**src/rtl/ppi_bus_ctrl.sv**
```systemverilog
// 8255A PPI read/write control: synchronises the CPU strobes, sequences bus cycles,
// owns the control word register and issues one-cycle write/mode/BSR strobes to the ports.
module ppi_bus_ctrl #(
  parameter int unsigned SYNC_STAGES = 2,
  parameter logic [7:0]  RESET_CW    = 8'h9B
) (
  input  logic       clk,
  input  logic       nReset,
  input  logic       nCs,
  input  logic       nRd,
  input  logic       nWr,
  input  logic [1:0] A,
  input  logic [7:0] D,
  output logic [5:0] control,
  output logic [7:0] controlword,
  output logic [7:0] wr_data,
  output logic       wr_pa,
  output logic       wr_pb,
  output logic       wr_pc,
  output logic       mode_stb,
  output logic       bsr_stb,
  output logic [2:0] bsr_sel,
  output logic       bsr_val,
  output logic       bus_err
);

  typedef enum logic [2:0] {
    S_IDLE,
    S_WRITE,
    S_READ,
    S_COMMIT,
    S_ERROR
  } state_e;

  state_e state_q, state_d;

  // NOTE: reset asserts asynchronously but releases through two flops, so no state
  // flop sees the release edge inside its recovery window.
  logic [1:0] rst_sync_q;
  logic       rst_n_int;

  always_ff @(posedge clk or negedge nReset) begin
    if (!nReset) rst_sync_q <= 2'b00;
    else         rst_sync_q <= {rst_sync_q[0], 1'b1};
  end

  assign rst_n_int = rst_sync_q[1];

  logic [SYNC_STAGES-1:0]       ncs_sync_q, nrd_sync_q, nwr_sync_q;
  logic [SYNC_STAGES-1:0][1:0]  a_sync_q;
  logic [SYNC_STAGES-1:0][7:0]  d_pipe_q;

  // D is not synchronised, only delayed by the same depth so it lines up with the
  // synchronised nWr; the bus timing rule keeps it stable across that window.
  always_ff @(posedge clk or negedge rst_n_int) begin
    if (!rst_n_int) begin
      ncs_sync_q <= '1;
      nrd_sync_q <= '1;
      nwr_sync_q <= '1;
      a_sync_q   <= '0;
      d_pipe_q   <= '0;
    end else begin
      ncs_sync_q <= {ncs_sync_q[SYNC_STAGES-2:0], nCs};
      nrd_sync_q <= {nrd_sync_q[SYNC_STAGES-2:0], nRd};
      nwr_sync_q <= {nwr_sync_q[SYNC_STAGES-2:0], nWr};
      a_sync_q   <= {a_sync_q[SYNC_STAGES-2:0], A};
      d_pipe_q   <= {d_pipe_q[SYNC_STAGES-2:0], D};
    end
  end

  logic       ncs_s, nrd_s, nwr_s;
  logic [1:0] a_s;
  logic [7:0] d_dly;
  logic       wr_seen, bus_clash, commit, capture;

  assign ncs_s = ncs_sync_q[SYNC_STAGES-1];
  assign nrd_s = nrd_sync_q[SYNC_STAGES-1];
  assign nwr_s = nwr_sync_q[SYNC_STAGES-1];
  assign a_s   = a_sync_q[SYNC_STAGES-1];
  assign d_dly = d_pipe_q[SYNC_STAGES-1];

  // A write is only accepted once nWr has been low in the last two stages, which
  // filters single-clock glitches and guarantees at least one data capture.
  assign wr_seen   = !nwr_s && !nwr_sync_q[SYNC_STAGES-2];
  assign bus_clash = !ncs_s && !nrd_s && !nwr_s;

  // NOTE: every variable assigned here gets a default first so no latch is inferred.
  always_comb begin
    state_d = state_q;
    case (state_q)
      S_IDLE: begin
        if (!ncs_s && wr_seen && nrd_s)           state_d = S_WRITE;
        else if (!ncs_s && !nrd_s && nwr_s)       state_d = S_READ;
      end
      S_WRITE:  if (nwr_s || ncs_s)               state_d = S_COMMIT;
      S_READ:   if (nrd_s || ncs_s)               state_d = S_IDLE;
      S_COMMIT:                                   state_d = S_IDLE;
      S_ERROR:  if (nrd_s && nwr_s)               state_d = S_IDLE;
      default:                                    state_d = S_IDLE;
    endcase
    if (bus_clash) state_d = S_ERROR;
  end

  assign commit  = (state_q == S_WRITE) && (state_d == S_COMMIT);
  assign capture = (state_d == S_WRITE);

  logic [7:0] controlword_q, wr_data_q;
  logic [1:0] a_lat_q;
  logic       wr_pa_q, wr_pb_q, wr_pc_q, mode_stb_q, bsr_stb_q;
  logic [2:0] bsr_sel_q;
  logic       bsr_val_q, bus_err_q;

  // Strobes and their qualifiers are loaded on the edge entering COMMIT so that
  // they are all valid together for exactly the COMMIT cycle.
  always_ff @(posedge clk or negedge rst_n_int) begin
    if (!rst_n_int) begin
      state_q       <= S_IDLE;
      controlword_q <= RESET_CW;
      wr_data_q     <= '0;
      a_lat_q       <= '0;
      wr_pa_q       <= 1'b0;
      wr_pb_q       <= 1'b0;
      wr_pc_q       <= 1'b0;
      mode_stb_q    <= 1'b0;
      bsr_stb_q     <= 1'b0;
      bsr_sel_q     <= '0;
      bsr_val_q     <= 1'b0;
      bus_err_q     <= 1'b0;
    end else begin
      state_q <= state_d;
      if (capture) begin
        wr_data_q <= d_dly;
        a_lat_q   <= a_s;
      end
      wr_pa_q    <= commit && (a_lat_q == 2'b00);
      wr_pb_q    <= commit && (a_lat_q == 2'b01);
      wr_pc_q    <= commit && (a_lat_q == 2'b10);
      mode_stb_q <= commit && (a_lat_q == 2'b11) &&  wr_data_q[7];
      bsr_stb_q  <= commit && (a_lat_q == 2'b11) && !wr_data_q[7];
      if (commit && (a_lat_q == 2'b11)) begin
        if (wr_data_q[7]) begin
          controlword_q <= wr_data_q;
        end else begin
          bsr_sel_q <= wr_data_q[3:1];
          bsr_val_q <= wr_data_q[0];
        end
      end
      if (bus_clash) bus_err_q <= 1'b1;
    end
  end

  assign control     = {ncs_s, nrd_s, nwr_s, ~rst_n_int, a_s};
  assign controlword = controlword_q;
  assign wr_data     = wr_data_q;
  assign wr_pa       = wr_pa_q;
  assign wr_pb       = wr_pb_q;
  assign wr_pc       = wr_pc_q;
  assign mode_stb    = mode_stb_q;
  assign bsr_stb     = bsr_stb_q;
  assign bsr_sel     = bsr_sel_q;
  assign bsr_val     = bsr_val_q;
  assign bus_err     = bus_err_q;

endmodule

```
**config.mk**
```make
export PLATFORM = ihp-sg13g2
export DESIGN_NAME = ppi_bus_ctrl
export DESIGN_NICKNAME = d
export VERILOG_FILES = /design/src/rtl/ppi_bus_ctrl.sv
export SDC_FILE = /design/constraint.sdc
export NUM_CORES = 1
export LEC_CHECK = 0
export BUFFER_PORTS_ARGS = -buffer_cell sg13g2_buf_2
export CORE_MARGIN = 22
export CORE_UTILIZATION = 38
export CTS_CLUSTER_DIAMETER = 150
export DETAILED_ROUTE_END_ITERATION = 10
export MAX_ROUTING_LAYER = Metal4
export SYNTH_ARGS = -nofsm -noshare
export SYNTH_HDL_FRONTEND = slang
export SYNTH_SLANG_ARGS = --single-unit
```
**constraint.sdc**
```tcl
create_clock -name clk -period 1.67 [get_ports clk]
set_input_delay 0 -clock clk [delete_from_list [all_inputs] [get_ports clk]]
set_output_delay 0 -clock clk [all_outputs]
set_load 0.005 [all_outputs]
```
Word level (Yosys, flattened, before mapping)

Index checks and enable logic that the tools add are counted.

Add/subtract/negate cells: 0
Multiply operators: 0
Divide/modulo/power cells: 0
Order comparisons: 0
Equality and inequality tests: 8
Shift operators: 0
Multiplexer cells: 7
Bitwise gates (word level): 2
Reduce and logical (&&, ||, !) cells: 25

Operators by type and width:

| operator             | count |
|---|---|
| $mux W3              | 6 |
| $logic_and A1 B1 Y1  | 14 |
| $pmux W3 S4          | 1 |
| $eq A3 B1 Y1 const B | 2 |
| $eq A3 B2 Y1 const B | 2 |
| $logic_not A1 Y1     | 5 |
| $eq A2 B2 Y1 const B | 2 |
| $reduce_and A2 Y1    | 2 |
| $eq A3 B3 Y1 const B | 1 |
| $logic_not A3 Y1     | 1 |
| $eq A2 B1 Y1 const B | 1 |
| $logic_not A2 Y1     | 1 |
| $logic_or A1 B1 Y1   | 2 |
| $not A1 Y1           | 2 |

Flip-flop bits (word level): 58
Latch bits: 0
Memory bits (writable): 0
Bits in read-only memories: 0
Output and inout bits: 32
Logic and storage cells: 62
Memories: 0

Longest topological paths before layout

Gate-level depths: netlist of run 1.

Depth after elaboration: 11
Gate-level depth with buffers: 6

Least setup slack after synthesis of run 1

Ideal clock, no wire load.

Path kind: register to output
From: register rst_sync_q[1]
To: output control[2]
Arrival: 1.096 ns
Data required time: 1.670 ns
Path slack: 0.574 ns
Cell stages (with the launch flop): 2
Path buffers: 0
Path through: dfrbpq_1 inv_1

Cells in the longest elaborated chain, start to end: 1

Ends and longest elaborated chain:

| item                   | RTL line | source |
|---|---|---|
| start, declared        | 39       | `logic [1:0] rst_sync_q;` |
| start signal, assigned | 44       | `else rst_sync_q <= {rst_sync_q[0], 1'b1};` |
| $not A1 Y1             | 152      | `assign control = {ncs_s, nrd_s, nwr_s, ~rst_n_int, a_s};` |
| end, declared          | 14       | `output logic [5:0] control,` |

No other way between the ends.

Worst setup path in the final report of run 1

From: register state_q[0]
To: register controlword_q[0], in the netlist controlword[0]

Cells in the longest elaborated chain, start to end: 8

Ends and longest elaborated chain:

| item                                   | RTL line | source |
|---|---|---|
| start, declared                        | 35       | `state_e state_q, state_d;` |
| start signal, assigned                 | 130      | `state_q <= state_d;` |
| $mux W3                                | 93       | `else if (!ncs_s && !nrd_s && nwr_s) state_d = S_READ;` |
| $mux W3                                | 92       | `if (!ncs_s && wr_seen && nrd_s) state_d = S_WRITE;` |
| $pmux W3 S4                            | 90       | `case (state_q)` |
| $mux W3                                | 101      | `if (bus_clash) state_d = S_ERROR;` |
| $eq A3 B2 Y1                           | 104      | `assign commit = (state_q == S_WRITE) && (state_d == S_COMMIT);` |
| $logic_and A1 B1 Y1 (*)                | 104      |  |
| $logic_and A1 B1 Y1 (*)                | 140      | `if (commit && (a_lat_q == 2'b11)) begin` |
| $reduce_and A2 Y1 (no source line) (*) | --       |  |
| end signal, assigned                   | 142      | `controlword_q <= wr_data_q;` |
| end, declared                          | 107      | `logic [7:0] controlword_q, wr_data_q;` |

Every way passes the cells marked *; elsewhere a longest branch is shown, timed or not.
A chain may end at the register's enable or synchronous reset.

==> metrics.md, run 1 <==
| Metric | Value |
|---|---|
| Area Growth Syn to Fin | 29.6% |
| Worst-case vdd ir drop | roughly 9.0 mV |
| Worst hold start | D[6] |
| Clock-pin slew on the worst setup and hold paths | roughly 30 ps |
| Status | finished with violations |
| Placed Cells | 185 |
| Clock Latency Late Sink | around 320 ps |
| Htree depth | 4 |
| Cells after Synth | ~140 |
| Die Area | around 0.020 sq mm |
| Yosys top cell area share | ~80% |
| CTS tree | built |
| Rel. slew slack | between 80 and 90% |
| Failing checks | max-fanout violations |
| Vias | around 1100 |
| Post-route insts no fill | between 200 and 250 |
| Critical path launch point | state_q[0]$_DFF_PN0_ |
| Final setup viols | 0 |
| Max-fanout violation count | 1 |
| Simple-gate share of the synthesized area | 6.55% |
| Metal2 usage in global routing | between 10% and 20% |
| Proportion of synthesized area in mux cells | 8.54% |
| Most crowded layer after global routing | Metal2 |
| Post-CTS Resized | 0 |
| Mapped Area | roughly 0.0037 sq mm |
| Vias in the first global route | roughly 1300 |
| Global-route wire length before repair | between 8000 and 9000 um |
| Largest family of logic cells by synthesized area | multiplexers |
| Most common library cells after synthesis | dfrbpq_1, mux2_1, inv_1 |
| Setup Buffers After CTS | 0 |
| I/O pin count | 47 |
| Reg2Reg Setup Slack | between 400 and 500 ps |
| Rows | 25 |
| Hold depth | 2 |
| Library cells used by synthesis | 24 |
| Leakage power | between 0.3 and 0.4 uW |
| Inserted Diodes | 0 |
| CP endpoint kind | flop |
| Initial antenna violation count | 0 |
| Metal3 GRT Util | 6.04% |
| Most common cell in the synthesized netlist | dfrbpq_1 |
| Ys Warns | 1 |
| Drt first pass iters | 4 |
| Die span in y | between 100 and 150 um |
| FF+latch count, synth | 58 |
| Area contributors post-synth | dfrbpq_1, mux2_1, inv_1 |
| Worst EP required | 1860 ps |
| Cts hold-fix bufs | 14 |
| Reg2reg end | controlword[0]$_DFFE_PN1P_ |
| Area leader, netlist | dfrbpq_1 |
| Cells on worst reg2reg path | 5 |
| Worst-Margin Slew | 331 ps |
| Hold worst-path end | d_pipe_q[6]$_DFF_PN0_ |
| Worst r2r src | state_q[0]$_DFF_PN0_ |
| Root Buffer | buf_4 |
| Total grt overflow | 0 |
| Complex-gate fraction of the synthesized area | between 2 and 3% |
| Starting Density | 39.5% |
| CTS Sinks | a little under 60 |
| Max-Cap Viols | 0 |
| Fin. max-slew vios | 0 |
| Total power | ~3800 uW |
| Via/cell ratio | 5.05 |
| Seq/Total Area, Yosys | 77.7% |
| Syn Area/Cell | approximately 27 sq um |
| # DRC | 0 |
| Buffers on Ports | 45 |
| Xor/xnor share of the synthesized area | 0% |
| Post-synth top flop | dfrbpq_1 |
| Worst Path Class, Setup | reg2reg |
| Total track usage | under 10% |
| Largest net degree at the start of global routing | 17 |
| Max FO, Critical Path | 8 |
| Clock Skew | ~2 ps |
| Avg WL per Cell | 23.3 um |
| Final RePlAce weighted congestion | 0.604 |
| TAP cells | 0 |
| Hold Crit Class | in2reg |
| Pwr dens | 798 mW/mm^2 |
| RSZ-0062 raised after global routing | no |
| CTS Buf Count | 17 |
| Die width | between 100 and 150 um |
| Peak Freq | a little under 0.8 GHz |
| Final Cycle Share | 75.7% |
| Setup_tns | 0 ps |
| Total Wirelength | about 5200 um |
| Bufs on Longest Clock Path | 2 |
| Final-stage net count | about 230 |
| Worst Path Arrival | around 1500 ps |
| HPWL Detailed | 3790 um |
| Worst Setup Start Kind | flop |
| Final hold viol count | 0 |
| Core ar. | 0.00925 sq mm |
| Initial DRC count | 54 |
| Layout cell share with drive strength beyond 1 | a little over 30% |
| Final ANT Viol Nets | 0 |
| Routing usage on Metal4 | 0% |
| Post-route minimum period | about 1300 ps |
-- flip-flops by register name, summed over array words and instances (netlist names), 2 cells and up --
name         count
state_q          3
d_dly            8
a_lat_q          2
nwr_sync_q       2
bsr_sel          3
a_s              2
wr_data          8
nrd_sync_q       2
rst_sync_q       2
d_pipe_q         8
ncs_sync_q       2
a_sync_q         2
controlword      7
-- stage by stage --
step | area (sq um) | hold slack, ps | util (%) | worst slack (ps)
3_3_place_gp | 4080 | 91.3 | 44.1 | 455
3_5_place_dp | 4080 | 91.1 | 44.1 | 423
2_1_floorplan | 3660 | 32.2 | - | 331
5_1_grt | 4740 | 109 | 51.2 | 289
6_report | 4740 | 139 | 51.2 | 406
4_1_cts | 4740 | 120 | 51.2 | 397
-- cells in the final DEF (no fill, tap or decap) --
master	n
a21oi_1	2
nand4_1	2
a21o_1	1
a22oi_1	1
nor2b_1	1
mux2_2	2
nor4_2	1
buf_2	45
nor2_1	5
nor3_2	1
nand3_1	2
tiehi	2
dfrbpq_1	58
nand2b_1	1
buf_4	1
nor3_1	2
and2_2	1
buf_1	11
dlygate4sd3_1	14
nand2_1	9
inv_1	20
o21ai_1	7
inv_2	1
mux2_1	15
nand3b_1	1
buf_8	16
-- power by group --
part	internal [uW]	switching (uW)	total, uW
combinational	230	143	372
clock	729	378	1110
sequential	2180	120	2300
total	3140	641	3780
-- final cells by class --
type	count	area (sq um)
Fill cell	493	4520
Sequential cell	58	2840
Timing Repair Buffer	70	717
Multi-Input combinational cell	54	657
Clock buffer	17	392
Inverter	15	83.5
Clock inverter	6	32.7
Tie cell	2	14.5
-- worst max path at each step --
stage          slack, ps                    endpoint
6_report             410  controlword[0]$_DFFE_PN1P_
3_3_place_gp         460  controlword[4]$_DFFE_PN1P_
4_1_cts              400  controlword[0]$_DFFE_PN1P_
3_5_place_dp         420  controlword[4]$_DFFE_PN1P_
2_1_floorplan        330      a_lat_q[0]$_DFFE_PN0P_
5_1_grt              290  controlword[1]$_DFFE_PN1P_
-- worst max-delay path, cell delays in order (launching register included) --
cell	delay, ps
dfrbpq_1	240
inv_2	50
nor4_2	170
nand4_1	340
buf_1	210
o21ai_1	110
-- per-layer routing --
layer | wire, um | part of all wire (%)
Metal5 | 0 | 0
Metal4 | 13 | 0.25
Metal3 | 2110 | 41
Metal2 | 3040 | 59
-- cell families after synthesis --
kind of cell | count (synthesis)
AO/OA/AOI/OAI | 11
buffers and inverters | 23
flip-flops | 58
multiplexers | 17
other | 1
AND/OR/NAND/NOR | 26
Note: power is estimated with default switching activity, not from simulation.
==> run 2, diff against run 1 <==
- clock period: 1.67 -> 1.09 ns (I/O delays scaled with it)
==> run 2 against run 1 <==
Compared with the run above: non-clock buffer count rose by 10; worst hold slack got worse by 2.6 ps; the flow still finishes with violations (max-fanout violations); die area did not move; power rose by 54%; sequential share of layout area fell by 1.4 points; count of clock-buffer cells in the layout did not move; largest power group unchanged; critical path depth did not move; sequential power rose by 53%; flip-flop and latch count did not move; final cell count rose by 4.5%; global-route usage rose by 0.078 points; register-to-register slack got worse by 330 ps.
==> metrics.md, run 2 (synthesis results as in run 1) <==
| Metric | Value |
|---|---|
| Status | finished with violations (unchanged) |
| Failing checks | max-fanout violations (unchanged) |
| Final RePlAce weighted congestion | 0.628 (was 0.604) |
| Leakage power | 0.311 uW (was 0.319 uW) |
| Buffers on Ports | 45 (unchanged) |
| Fin. max-slew vios | 0 (unchanged) |
| Final ANT Viol Nets | 0 (unchanged) |
| # DRC | 0 (unchanged) |
| Total grt overflow | 0 (unchanged) |
| Largest net degree at the start of global routing | 17 (unchanged) |
| CTS tree | built (unchanged) |
| Final Cycle Share | 93.1% (was 75.7%) |
| Global-route wire length before repair | 8040 um (was 8010 um) |
| Sw Share | 16.9% (was 17.0%) |
| CTS Buf Count | 17 (unchanged) |
| Hold Crit Class | in2reg (unchanged) |
| Peak Freq | 0.985 GHz (was 0.791 GHz) |
| Layout cell share with drive strength beyond 1 | 35.8% (was 30.6%) |
| Drt first pass iters | 4 (unchanged) |
| Psw | 985 uW (was 641 uW) |
| Setup_tns | 0 ps (unchanged) |
| Initial DRC count | 39 (was 54) |
| Avg WL per Cell | 22.5 um (was 23.3 um) |
| Clock Skew | 3.45 ps (was 1.97 ps) |
| Cells on worst reg2reg path | 5 (unchanged) |
| Max-Cap Viols | 0 (unchanged) |
| Vias in the first global route | 1245 (was 1262) |
| Total track usage | 5.52% (was 5.44%) |
| DP Worst Slack | 42.6 ps (was 423 ps) |
| Area Growth Syn to Fin | 33.0% (was 29.6%) |
| Internal | 4830 uW (was 3140 uW) |
| Rel. slew slack | 91.7% (was 86.8%) |
| Htree depth | 4 (unchanged) |
| Placed Cells | 190 (was 185) |
| Worst Path Arrival | 1220 ps (was 1450 ps) |
| RSZ-0062 raised after global routing | yes (was no) |
| Worst-case vdd ir drop | 5.37 mV (was 9.01 mV) |
| Commonest non-fill, non-tap cell in the layout | dfrbpq_1 (unchanged) |
| Root Buffer | buf_4 (unchanged) |
| Die width | 142 um (unchanged) |
| Final-stage net count | 243 (was 233) |
| HPWL Detailed | 3870 um (was 3790 um) |
| CTS Sinks | 58 (unchanged) |
| Core ar. | 0.00925 sq mm (unchanged) |
| Fillers | 502 (was 493) |
| Worst Setup Start Kind | flop (unchanged) |
| Pwr dens | 1200 mW/mm^2 (was 798 mW/mm^2) |
| Post-route minimum period | 1020 ps (was 1260 ps) |
| Vias | 1171 (was 1121) |
| Die Area | 0.0202 sq mm (unchanged) |
| Most frequent cells in the layout | dfrbpq_1, buf_2, inv_1, buf_8, mux2_1 (unchanged) |
| Final setup viols | 0 (unchanged) |
| Flop pwr share | 60.6% (was 60.8%) |
| Logic pwr share | 10.3% (was 9.9%) |
| Max FO, Critical Path | 5 (was 8) |
| Post-route insts no fill | 232 (was 222) |
| Total Wirelength | 5220 um (was 5160 um) |
| Hold depth | 2 (unchanged) |
| Worst-Margin Slew | 209 ps (was 331 ps) |
| Worst Path Class, Setup | reg2reg (unchanged) |
| Max-fanout violation count | 1 (unchanged) |
| Via/cell ratio | 5.05 (about the same) |
| Worst EP required | 1300 ps (was 1860 ps) |
| CP endpoint kind | flop (unchanged) |
| Clock-pin slew on the worst setup and hold paths | 30 ps (about the same) |
| TAP cells | 0 (unchanged) |
| Final hold viol count | 0 (unchanged) |
| Starting Density | 39.5% (unchanged) |
| Clock share of power | 29.2% (was 29.3%) |
| Bufs on Longest Clock Path | 2 (unchanged) |
| Inserted Diodes | 0 (unchanged) |
| Clock Latency Late Sink | 330 ps (was 320 ps) |
| Area of the multi-input gates | 668 sq um (was 657 sq um) |
| PnR worst setup slack | 74.8 ps (was 406 ps) |
| Register area | 0.00285 sq mm (was 0.00284 sq mm) |
| I/O pin count | 47 (unchanged) |
| Rows | 25 (unchanged) |
| Initial antenna violation count | 0 (unchanged) |
| Die span in y | 142 um (unchanged) |
| Fin util | 52.5% (was 51.2%) |
==> run 2: cell types whose count changed in the layout (fill, tap and decap cells not counted), sizes merged <==
| cell | previous run | this run |
|---|---|---|
| buf | 73 | 83 |
==> run 2: critical path, cell delays in order (launching register included) <==
cell and delay [ps]:
dfrbpq_2 200, and2_2 110, nor4_2 130, nand2_2 90, nor3_2 170, mux2_1 200
==> run 2: per-layer routing <==
metal | routed length, um | part of all wire [%] | global-route usage, % | vias up
Metal1 | - | - | - | 672
Metal2 | 3000 | 57 | 10.3 | 487
Metal3 | 2130 | 41 | 6.06 | 12
Metal4 | 92 | 1.8 | 0 | 0
Metal5 | 0 | 0 | - | -
==> run 2: area by class of cell <==
type,instances,area share (%)
clock buffer,17,8.06
inverter,15,1.72
multi-input combinational,54,13.7
tie,2,0.299
sequential,58,58.5
timing repair buffer,80,17.0
clock inverter,6,0.672
==> run 2: power by group through the flow <==
| stage | logic [uW] | clock network [uW] | registers [uW] |
|---|---|---|---|
| after detailed placement | 575 | 0 | 3550 |
| after global placement | 566 | 0 | 3550 |
| after floorplan | 258 | 0 | 3520 |
| after CTS | 608 | 1730 | 3530 |
| final | 598 | 1690 | 3520 |
| after global routing | 665 | 1840 | 3560 |
==> run 2: repair_timing <==
| item | CTS | global route |
|---|---|---|
| hold endpoints to repair | 15 | 0 |
| resized for setup | 0 | 9 |
| setup endpoints to repair | 0 | 17 |
| hold buffers | 14 | 0 |
| setup buffers | 0 | 5 |
==> run 2: path summary, 6_finish.rpt <==
kind                                         startpoint                       to  slack, ps
worst max-delay path            nwr_sync_q[1]$_DFF_PN1_      bsr_val$_DFFE_PN0P_         70
worst min-delay path                               A[0]    a_sync_q[0]$_DFF_PN0_        140
worst max register to register  nwr_sync_q[1]$_DFF_PN1_      bsr_val$_DFFE_PN0P_         70
worst min register to register    d_pipe_q[3]$_DFF_PN0_       d_dly[3]$_DFF_PN0_        190
max in group asynchronous       rst_sync_q[1]$_DFF_PN0_      bus_err$_DFFE_PN0P_        390
min in group asynchronous                        nReset  rst_sync_q[1]$_DFF_PN0_        210
==> run 2: stage by stage <==
| stage | cell area (sq um) | power (uW) | hold slack, ps |
|---|---|---|---|
| 2_1_floorplan | 3670 | 3780 | 32.2 |
| 3_3_place_gp | 4150 | 4110 | 90.9 |
| 5_1_grt | 4860 | 6060 | 104 |
| 3_5_place_dp | 4150 | 4120 | 91.8 |
| 6_report | 4860 | 5810 | 136 |
| 4_1_cts | 4800 | 5870 | 123 |
